### config.mk
export PLATFORM = ihp-sg13g2
export DESIGN_NAME = bit_timing_logic
export DESIGN_NICKNAME = d
export VERILOG_FILES = /design/src/rtl/bit_timing_logic.sv
export SDC_FILE = /design/constraint.sdc
export NUM_CORES = 1
export LEC_CHECK = 0
export BUFFER_PORTS_ARGS = -buffer_cell sg13g2_buf_4
export CORE_MARGIN = 20
export CORE_UTILIZATION = 50
export CTS_CLUSTER_SIZE = 7
export DETAILED_ROUTE_END_ITERATION = 8
export PLACE_DENSITY_LB_ADDON = 0.05
export SYNTH_ARGS = -nofsm -noshare
export SYNTH_HDL_FRONTEND = slang
export SYNTH_SLANG_ARGS = --single-unit
### constraint.sdc
create_clock -name clock -period 1.9 [get_ports clock]
set_input_delay 0.095 -clock clock [delete_from_list [all_inputs] [get_ports clock]]
set_output_delay 0.095 -clock clock [all_outputs]
set_load 0.02 [all_outputs]
### src/rtl/bit_timing_logic.sv
// CAN bit timing engine: prescaler, SYNC/TSEG1/TSEG2 sequencing, hard sync and
// SJW-limited resynchronisation; emits registered sample and transmit strobes.
module bit_timing_logic #(
    parameter int BRP_W   = 6,
    parameter int TSEG1_W = 4,
    parameter int TSEG2_W = 3,
    parameter int SJW_W   = 2
) (
    input  logic               clock,
    input  logic               reset_n,
    input  logic               enable,
    input  logic [BRP_W-1:0]   brp,
    input  logic [TSEG1_W-1:0] tseg1,
    input  logic [TSEG2_W-1:0] tseg2,
    input  logic [SJW_W-1:0]   sjw,
    input  logic               signal_in,
    input  logic               falling_edge,
    input  logic               hard_sync_request,
    output logic               sample_point,
    output logic               sampled_bit,
    output logic               tx_point,
    output logic [1:0]         seg_state
);

    localparam int CNT_W = TSEG1_W + 1;

    typedef enum logic [1:0] {
        IDLE  = 2'b00,
        SYNC  = 2'b01,
        TSEG1 = 2'b10,
        TSEG2 = 2'b11
    } seg_t;

    seg_t             state, state_n;
    logic [BRP_W-1:0] presc, presc_n;
    logic [CNT_W-1:0] tq_cnt, tq_cnt_n;
    logic [SJW_W-1:0] lengthen, lengthen_n;
    logic [SJW_W-1:0] shorten, shorten_n;
    logic             resync_done, resync_done_n;
    logic             sample_n, tx_n, sampled_n;
    logic             tq_tick, resync, go_sync;
    logic [CNT_W-1:0] t1_eff, t2_eff, err1, err2, sjw_ext;

    assign seg_state = state;
    assign tq_tick   = (presc == brp);
    assign sjw_ext   = CNT_W'(sjw);
    assign err1      = tq_cnt + CNT_W'(1);
    assign err2      = CNT_W'(tseg2) - tq_cnt;
    assign t2_eff    = CNT_W'(tseg2) - CNT_W'(shorten);
    assign resync    = falling_edge && !hard_sync_request && !resync_done && sampled_bit;

    always_comb begin
        state_n       = state;
        presc_n       = tq_tick ? '0 : presc + BRP_W'(1);
        tq_cnt_n      = tq_tick ? tq_cnt + CNT_W'(1) : tq_cnt;
        lengthen_n    = lengthen;
        shorten_n     = shorten;
        resync_done_n = resync_done;
        sample_n      = 1'b0;
        tx_n          = 1'b0;
        sampled_n     = sampled_bit;
        go_sync       = 1'b0;
        t1_eff        = CNT_W'(tseg1) + CNT_W'(lengthen);

        case (state)
            IDLE: begin
                state_n       = SYNC;
                tx_n          = 1'b1;
                presc_n       = '0;
                tq_cnt_n      = '0;
                lengthen_n    = '0;
                shorten_n     = '0;
                resync_done_n = 1'b0;
            end
            SYNC: begin
                if (resync)
                    resync_done_n = 1'b1;
                if (tq_tick) begin
                    state_n       = TSEG1;
                    tq_cnt_n      = '0;
                    resync_done_n = 1'b0;
                end
            end
            TSEG1: begin
                if (resync) begin
                    resync_done_n = 1'b1;
                    lengthen_n    = (err1 < sjw_ext) ? SJW_W'(err1) : sjw;
                end
                // End test uses the freshly lengthened segment so a same-clock edge extends it.
                t1_eff = CNT_W'(tseg1) + CNT_W'(lengthen_n);
                if (tq_tick && (tq_cnt == t1_eff - CNT_W'(1))) begin
                    state_n   = TSEG2;
                    tq_cnt_n  = '0;
                    sample_n  = 1'b1;
                    sampled_n = signal_in;
                end
            end
            TSEG2: begin
                if (resync) begin
                    resync_done_n = 1'b1;
                    if (err2 <= sjw_ext)
                        go_sync = 1'b1;
                    else
                        shorten_n = sjw;
                end
                // Compare with >= so a shortened phase never runs past its end.
                if (tq_tick && (tq_cnt + CNT_W'(1) >= t2_eff))
                    go_sync = 1'b1;
            end
            default: ;
        endcase

        if (go_sync || (hard_sync_request && state != IDLE)) begin
            state_n    = SYNC;
            presc_n    = '0;
            tq_cnt_n   = '0;
            lengthen_n = '0;
            shorten_n  = '0;
            tx_n       = 1'b1;
            sample_n   = 1'b0;
            sampled_n  = sampled_bit;
        end
    end

    always_ff @(posedge clock or negedge reset_n) begin
        if (!reset_n) begin
            state        <= IDLE;
            presc        <= '0;
            tq_cnt       <= '0;
            lengthen     <= '0;
            shorten      <= '0;
            resync_done  <= 1'b0;
            sample_point <= 1'b0;
            tx_point     <= 1'b0;
            sampled_bit  <= 1'b1;
        end else if (!enable) begin
            state        <= IDLE;
            presc        <= '0;
            tq_cnt       <= '0;
            lengthen     <= '0;
            shorten      <= '0;
            resync_done  <= 1'b0;
            sample_point <= 1'b0;
            tx_point     <= 1'b0;
            sampled_bit  <= 1'b1;
        end else begin
            state        <= state_n;
            presc        <= presc_n;
            tq_cnt       <= tq_cnt_n;
            lengthen     <= lengthen_n;
            shorten      <= shorten_n;
            resync_done  <= resync_done_n;
            sample_point <= sample_n;
            tx_point     <= tx_n;
            sampled_bit  <= sampled_n;
        end
    end

endmodule

==> run summary, run 1 <==
status: complete, but fails checks
violated checks: negative setup slack
routed length per instance: 22.2 µm
die width: 124 µm
reg2reg setup slack: -40 ps
Clk Latency, worst-skew pair: 190 ps
Fin Hold WS: 76.9 ps
Cells after Synth: 281
r2r startpoint: tq_cnt[1]
Die ar.: 15400 µm²
register area: 1040 µm²
Starting Density: 53.4%
Reg2Reg Depth: 13
Max Cap Viol: 0
initial antenna violation count: 0
largest family of logic cells by synthesized area: simple AND/OR/NAND/NOR gates
FF+latch count, synth: 21
final setup fails: 5
HPWL after DPL: 6320 µm
worst hold stages: 3
row count: 21
Reg-to-Reg End: sampled_bit
final net count: 377
unrepaired setup endpoints after global routing: true
HP Start: enable
Slew HR: 89.0%
Max Clock Freq: 516 MHz
Vias: 2187
min-delay worst type: input port to register
mux contribution to synthesized area: 2.05%
Tot Pwr: 0.000947 W
syn_nets: 302
worst hold path endpoint: resync_done
Fillers: 373
Tot GR Track Use: 6.96%
area of the multi-input gates: 2350 µm²
YS warnings: 1
GRT Residual Overflow: 0
TritonCTS Buffers: 5
final slew viol count: 0
Core Footprint: 6630 µm²
Final Cycle Share: 102%
clock skew: 5.24 ps
Final Hold Viols: 0
complex-gate fraction of the synthesized area: 18.4%
Longest Clk Path Bufs: 2
Area growth syn-to-layout: 22.8%
I/O Buffers: 25
first-pass GRT wire length: 12400 µm
number of distinct library cells after synthesis: 31
Avg Inst Size Synth: 12.6 µm²
Period minus WS final: 1940 ps
clock-pin transition on the worst setup and hold timing paths: 50 ps
Pre-antenna DRT Iters: 4
Top-Level Pins: 26
antenna viol nets, final: 0
number of well taps: 0
CP Capture Type: register
post-synthesis simple-gate area fraction: 35.0%
Root Driver: buf_4
CP max FO: 4
n_diodes: 0
xor/xnor share of the synthesized area: 10.3%
Worst Path Arrival: 2010 ps
final WL: 7910 µm
largest net degree at the start of global routing: 9
vias per cell: 6.13
Setup WS pre-CTS: -42.8 ps
maximum vdd drop: 0.00384 V
Seq/Total Area, Yosys: 29.1%
mapped cell area: 3540 µm²
Sink Count: 21
CTS tree: done
GPL Wtd Cong: 0.487
H-tree levels: 2
Worst-Margin Slew: 275 ps
die height: 124 µm
share of cells above drive strength 1: 13.4%
Pleak: 161 nW
Remaining DRCs: 0
Power Density: 218 nW/µm²
pins over their fanout limit: 0
CP Class: register to register
CP startpoint kind: register
final worst setup slack: -37.2 ps
vias in the first global route: 2101
First DRT Iteration DRCs: 107
Worst Path Required: 1980 ps
## routing by layer
layer | track usage (%) | routed length [µm] | up-vias
Metal5 | 0 | 0 | -
Metal4 | 0 | 438 | 0
Metal3 | 11.6 | 3690 | 73
Metal2 | 16.8 | 3780 | 975
Metal1 | - | - | 1139
## timing repair
| action | CTS | global route |
|---|---|---|
| endpoints found under the setup margin | 5 | 10 |
| pin swaps | 5 | 16 |
| setup buffers | 8 | 9 |
| gates resized for setup | 5 | 8 |
| endpoints found under the hold margin | 0 | 0 |
| hold buffers | 0 | 0 |
## kinds of logic (layout without fill, tap and decap cells)
logic type      Yosys count  count (layout)
simple gates            139             139
flops                    21              21
xor+xnor                 25              25
compound gates           64              64
buf+inv                  28             104
mux                       4               4
## synthesized netlist by cell type
| master | n | area (µm²) |
|---|---|---|
| nand3_1 | 14 | 127 |
| and4_1 | 2 | 29.0 |
| buf_2 | 1 | 9.07 |
| inv_1 | 16 | 87.1 |
| mux2_1 | 4 | 72.6 |
| a21o_1 | 9 | 114 |
| nand2_1 | 28 | 203 |
| or3_1 | 4 | 50.8 |
| and3_1 | 2 | 25.4 |
| buf_4 | 1 | 14.5 |
| xnor2_1 | 12 | 174 |
| or2_1 | 5 | 45.4 |
| nand3b_1 | 1 | 12.7 |
| nand4_1 | 7 | 76.2 |
| nor2b_1 | 8 | 72.6 |
| buf_1 | 10 | 72.6 |
| nor2_1 | 29 | 210 |
| nor4_1 | 3 | 32.7 |
| nand2_2 | 1 | 10.9 |
| o21ai_1 | 24 | 218 |
| nand2b_1 | 9 | 81.6 |
| a22oi_1 | 7 | 75.9 |
| a21oi_1 | 19 | 172 |
| or4_1 | 2 | 29.0 |
| dfrbpq_1 | 21 | 1030 |
| xor2_1 | 13 | 189 |
| nor2_2 | 1 | 10.9 |
| a221oi_1 | 5 | 72.6 |
| and2_1 | 9 | 81.6 |
| nor4_2 | 1 | 21.8 |
| nor3_1 | 13 | 118 |
## through the flow
stage                     TNS, ps  std cells  util, %  area, µm²
after floorplan                 0        281        -       3540
after global placement       -121        332     61.6       4090
after detailed placement    -64.4        332     61.6       4090
after CTS                       0        348     64.0       4240
after global routing         -815        357     65.5       4350
final                       -63.0        357     65.5       4350
## layout by cell type (no fill, tap or decap), drive strengths merged
| cell type | instances |
|---|---|
| buf | 85 |
| nor2 | 30 |
| nand2 | 29 |
| o21ai | 24 |
| dfrbpq | 21 |
| inv | 19 |
| a21oi | 19 |
| nand3 | 14 |
| xor2 | 13 |
| nor3 | 13 |
| xnor2 | 12 |
| a21o | 9 |
| and2 | 9 |
| nand2b | 9 |
| nor2b | 8 |
| a22oi | 7 |
| nand4 | 7 |
| or2 | 5 |
| a221oi | 5 |
| or3 | 4 |
| mux2 | 4 |
| nor4 | 4 |
| and3 | 2 |
| or4 | 2 |
| and4 | 2 |
| nand3b | 1 |
## state kept, by name, indices dropped and copies added, names as in the netlist
signal        flops
sampled_bit       1
shorten           2
tq_cnt            5
lengthen          2
sample_point      1
presc             6
tx_point          1
resync_done       1
seg_state         2
## power by group
| group | internal [W] | switching (W) |
|---|---|---|
| logic | 0.0000661 | 0.0000704 |
| registers | 0.000602 | 0.00000411 |
| clock network | 0.000102 | 0.000103 |
| total | 0.000770 | 0.000178 |
## worst max-delay path by stage
stage                    from     endpoint  slack, ps
detailed placement  tq_cnt[1]  sampled_bit        -40
CTS                 tq_cnt[3]  sampled_bit          5
floorplan           tq_cnt[0]  sampled_bit        0.7
finish              tq_cnt[1]  sampled_bit        -40
global placement    tq_cnt[0]  sampled_bit        -40
global route        tq_cnt[1]    tq_cnt[0]       -130
## cell type report
| type | count | share of cell area (%) |
|---|---|---|
| multi-input combinational | 232 | 54.0 |
| sequential | 21 | 23.9 |
| timing repair buffer | 80 | 18.1 |
| inverter | 16 | 2.00 |
| clock buffer | 5 | 1.67 |
| clock inverter | 3 | 0.376 |
## worst max-delay path, cell delays in order (launching register included)
cell and delay (ps):
dfrbpq_2 200, buf_2 100, nor2b_2 60, a22oi_1 90, a22oi_1 130, buf_1 110
a21o_1 120, buf_1 80, nand2_2 70, xnor2_1 120, mux2_1 200, or4_1 240
nor4_2 110, mux2_1 180
No activity file was read; power rests on OpenSTA's default activity.
==> run 2: changes to the inputs <==
Settings changed: RECOVER_POWER set to 100.
==> run summary, run 2 (synthesis results as in run 1) <==
status: complete, but fails checks
violated checks: negative setup slack
Final Hold Viols: 0
die height: 124 µm
final net count: 377
die width: 124 µm
Core Footprint: 6630 µm²
HPWL after DPL: 6320 µm
Worst-Margin Slew: 273 ps
largest net degree at the start of global routing: 9
max FFs per register: 6
Pre-antenna DRT Iters: 4
largest registers: presc x6, tq_cnt x5
Starting Density: 53.4%
first-pass GRT wire length: 12400 µm
reg2reg setup slack: -40 ps
CP max FO: 4
Tot GR Track Use: 6.96%
Fin Hold WS: 75.5 ps
vias in the first global route: 2101
unrepaired setup endpoints after global routing: true
share of cells above drive strength 1: 11.5%
pins over their fanout limit: 0
final WL: 7950 µm
Vias: 2202
Top-Level Pins: 26
GPL Wtd Cong: 0.487
Remaining DRCs: 0
Fillers: 378
Root Driver: buf_4
CTS tree: done
H-tree levels: 2
CP Class: register to register
final slew viol count: 0
clock-pin transition on the worst setup and hold timing paths: 50 ps
n_diodes: 0
Top reg by flops: presc
Final Cycle Share: 102%
Slew HR: 89.1%
final worst setup slack: -39.6 ps
Max Clock Freq: 516 MHz
Setup TNS: -75.6 ps
final setup fails: 5
Area growth syn-to-layout: 21.4%
Longest Clk Path Bufs: 2
Pleak: 163 nW
maximum vdd drop: 0.00382 V
number of well taps: 0
Worst Path Arrival: 2020 ps
CP startpoint kind: register
Die ar.: 15400 µm²
Tot Pwr: 0.000945 W
Sink Count: 21
commonest non-fill, non-tap cell in the layout: buf_1
Setup WS pre-CTS: -42.8 ps
Clk Latency, worst-skew pair: 190 ps
Power Density: 220 nW/µm²
row count: 21
I/O Buffers: 25
initial antenna violation count: 0
antenna viol nets, final: 0
utilization after layout: 64.8%
Period minus WS final: 1940 ps
GRT Residual Overflow: 0
Max Cap Viol: 0
routed length per instance: 22.3 µm
vias per cell: 6.17
Worst Path Required: 1980 ps
TritonCTS Buffers: 5
commonest cells after routing, fill and taps aside: buf_1 (56), nor2_1 (29), nand2_1 (28), o21ai_1 (24), buf_4 (24)
First DRT Iteration DRCs: 103
min-delay worst type: input port to register
clock skew: 4.75 ps
CP Capture Type: register
==> run 2: metrics by stage <==
stage | area [µm²] | instances
after floorplan | 3540 | 281
after global placement | 4090 | 332
after detailed placement | 4090 | 332
after CTS | 4240 | 348
after global routing | 4300 | 357
final | 4300 | 357
==> run 2: worst paths after layout <==
path | endpoint | from | cells past startpoint
max in group asynchronous | tx_point | reset_n | 2
worst max-delay path | sampled_bit | tq_cnt[1] | 13
worst min register to register | lengthen[0] | lengthen[0] | 2
min in group asynchronous | presc[4] | reset_n | 1
worst max register to register | sampled_bit | tq_cnt[1] | 13
worst min-delay path | resync_done | enable | 3
==> run 2: final cells by class <==
type / instances / area (µm²) / share of cell area, %
Clock buffer: 5 / 72.6 / 1.69
Clock inverter: 3 / 16.3 / 0.380
Inverter: 16 / 87.1 / 2.03
Multi-Input combinational cell: 232 / 2340 / 54.5
Sequential cell: 21 / 1040 / 24.2
Timing Repair Buffer: 80 / 742 / 17.3
==> run 2: per-layer routing <==
metal	routed length (µm)	GRT usage [%]	vias up
Metal4	312	0	0
Metal2	3940	16.8	994
Metal3	3700	11.6	69
Metal1	-	-	1139
Metal5	0	0	-
==> run 2: critical path, stage by stage, from the launching register on <==
cell      delay, ps
dfrbpq_2        200
buf_2           100
nor2b_2          60
a22oi_1          90
a22oi_1         130
buf_1           110
a21o_1          120
buf_1            80
nand2_2          70
xnor2_1         120
mux2_1          200
or4_1           240
nor4_2          110
mux2_1          180
==> run 2: repair_timing <==
action	CTS	global route
hold buffers	0	0
setup buffers	8	9
gates resized for setup	5	8
pin swaps	5	16
setup endpoints to repair	5	10
==> run 2: where the power goes <==
group | switching, W | internal, W | total [W]
Sequential | 0.00000393 | 0.000602 | 0.000606
Combinational | 0.0000707 | 0.0000634 | 0.000134
Clock | 0.000103 | 0.000102 | 0.000205
==> run 3: changes to the inputs <==
Settings changed: GPL_TIMING_DRIVEN set to 0, SLEW_MARGIN set to 20.
==> run summary, run 3 (synthesis results as in run 1) <==
status: complete, but fails checks
violated checks: negative setup slack
die width: 124 µm
Period minus WS final: 2080 ps
routed length per instance: 23.2 µm
Metal2 wire length: 4290 µm
vias per cell: 6.25
H-tree levels: 2
CTS tree: done
Clk Latency, worst-skew pair: 190 ps
die height: 124 µm
Max Cap Viol: 0
CP Capture Type: register
top cell family by delay on the critical path: simple AND/OR/NAND/NOR gates
Pleak: 156 nW
Die ar.: 15400 µm²
CP Class: register to register
Top reg by flops: presc
Longest Clk Path Bufs: 2
DR WL Metal3: 3740 µm
commonest cells after routing, fill and taps aside: buf_1 (59), nor2_1 (25), o21ai_1 (24), nand2_1 (24), buf_4 (23)
GPL Wtd Cong: 0.482
Pre-antenna DRT Iters: 4
critical path's slowest cell: or4_1
initial antenna violation count: 0
Worst Path Arrival: 2150 ps
I/O Buffers: 23
CP startpoint kind: register
CP max FO: 5
vias in the first global route: 2153
first-pass GRT wire length: 13000 µm
Sink Count: 21
Switching Power: 0.000177 W
Core Footprint: 6630 µm²
Worst Path Required: 1970 ps
final slew viol count: 0
Final Hold Viols: 0
row count: 21
largest net degree at the start of global routing: 9
clock share of power: 21.3%
commonest non-fill, non-tap cell in the layout: buf_1
TritonCTS Buffers: 5
Sw Ratio: 18.8%
Tot GR Track Use: 7.23%
Slew HR: 78.7%
number of well taps: 0
Power Density: 210 nW/µm²
CP max stage delay: 230 ps
clock skew: 6.22 ps
clock-pin transition on the worst setup and hold timing paths: 40 ps
Vias: 2295
CP bufs+invs: 4
min-delay worst type: input port to register
utilization after layout: 68.0%
final WL: 8500 µm
Metal4 Wirelength: 472 µm
final net count: 387
final worst setup slack: -182 ps
n_diodes: 0
share of cells above drive strength 1: 16.3%
most numerous cell on the critical path: buf_2
CP Cell Sequence: nand3_1, buf_2, or2_1, a22oi_1, buf_2, buf_2, a21o_2, and2_2, a221oi_1, nand3b_1, or4_1, buf_1, nor2_2, o21ai_1
antenna viol nets, final: 0
maximum vdd drop: 0.00219 V
Max Clock Freq: 480 MHz
Starting Density: 53.4%
max FFs per register: 6
First DRT Iteration DRCs: 156
sequential power share: 64.0%
Root Driver: buf_4
Comb pwr share: 14.7%
Fin Hold WS: 80.2 ps
Top-Level Pins: 26
HPWL after DPL: 5960 µm
Final Cycle Share: 110%
largest registers: presc x6, tq_cnt x5
pins over their fanout limit: 0
unrepaired setup endpoints after global routing: true
final setup fails: 8
Hold Buf Count CTS: 0
Remaining DRCs: 0
Internal: 0.000767 W
Worst-Margin Slew: 534 ps
GRT Residual Overflow: 0
Area growth syn-to-layout: 27.3%
-- run 3: cell count changes in the layout (fill, tap and decap cells not counted), sizes merged --
cell         before  now
buf              85   94
dlygate4sd2       0    1
-- run 3: timing repair --
item	in CTS	in global routing
resized for setup	27	18
setup buffers	21	24
pin swaps	18	25
setup endpoints to repair	18	18
-- run 3: cell type report --
| type | instances | area, µm² |
|---|---|---|
| Multi-Input combinational cell | 232 | 2390 |
| Fill cell | 361 | 2120 |
| Sequential cell | 21 | 1040 |
| Timing Repair Buffer | 80 | 791 |
| Buffer | 10 | 109 |
| Inverter | 16 | 88.9 |
| Clock buffer | 5 | 72.6 |
| Clock inverter | 3 | 16.3 |
-- run 3: worst min-delay path, stage by stage --
cell     delay (ps)
buf_4            70
o21ai_1          40
nor2_1           30
-- run 3: final timing paths --
check | depth (start not counted) | endpoint | slack [ps] | start
worst max-delay path | 14 | tq_cnt[1] | -180 | tq_cnt[1]
worst min-delay path | 3 | resync_done | 80 | enable
worst max register to register | 14 | tq_cnt[1] | -180 | tq_cnt[1]
worst min register to register | 2 | lengthen[0] | 310 | lengthen[0]
max in group asynchronous | 3 | shorten[0] | 1290 | reset_n
min in group asynchronous | 2 | tq_cnt[4] | 290 | reset_n
-- run 3: routing by layer --
metal / global-route usage [%] / share of wire, %
Metal2: 18.3 / 50
Metal3: 11.4 / 44
Metal4: 0 / 5.6
Metal5: 0 / 0
-- run 3: through the flow --
step	TNS, ps	total power (W)	std cells	worst slack [ps]	cell area [µm²]
floorplan	0	0.000681	281	0.698	3540
global placement	-2240	0.000731	304	-334	3870
detailed placement	-3160	0.000736	318	-386	3980
CTS	-966	0.000941	345	-195	4310
global route	-2340	0.000978	367	-301	4510
finish	-1180	0.000945	367	-182	4510
-- run 3: power by group through the flow --
| stage | logic [W] | clock network, W | registers (W) |
|---|---|---|---|
| CTS | 0.000128 | 0.000208 | 0.000605 |
| detailed placement | 0.000124 | 0 | 0.000612 |
| global route | 0.000150 | 0.000224 | 0.000604 |
| finish | 0.000139 | 0.000201 | 0.000605 |
| global placement | 0.000118 | 0 | 0.000613 |
| floorplan | 0.0000665 | 0 | 0.000614 |
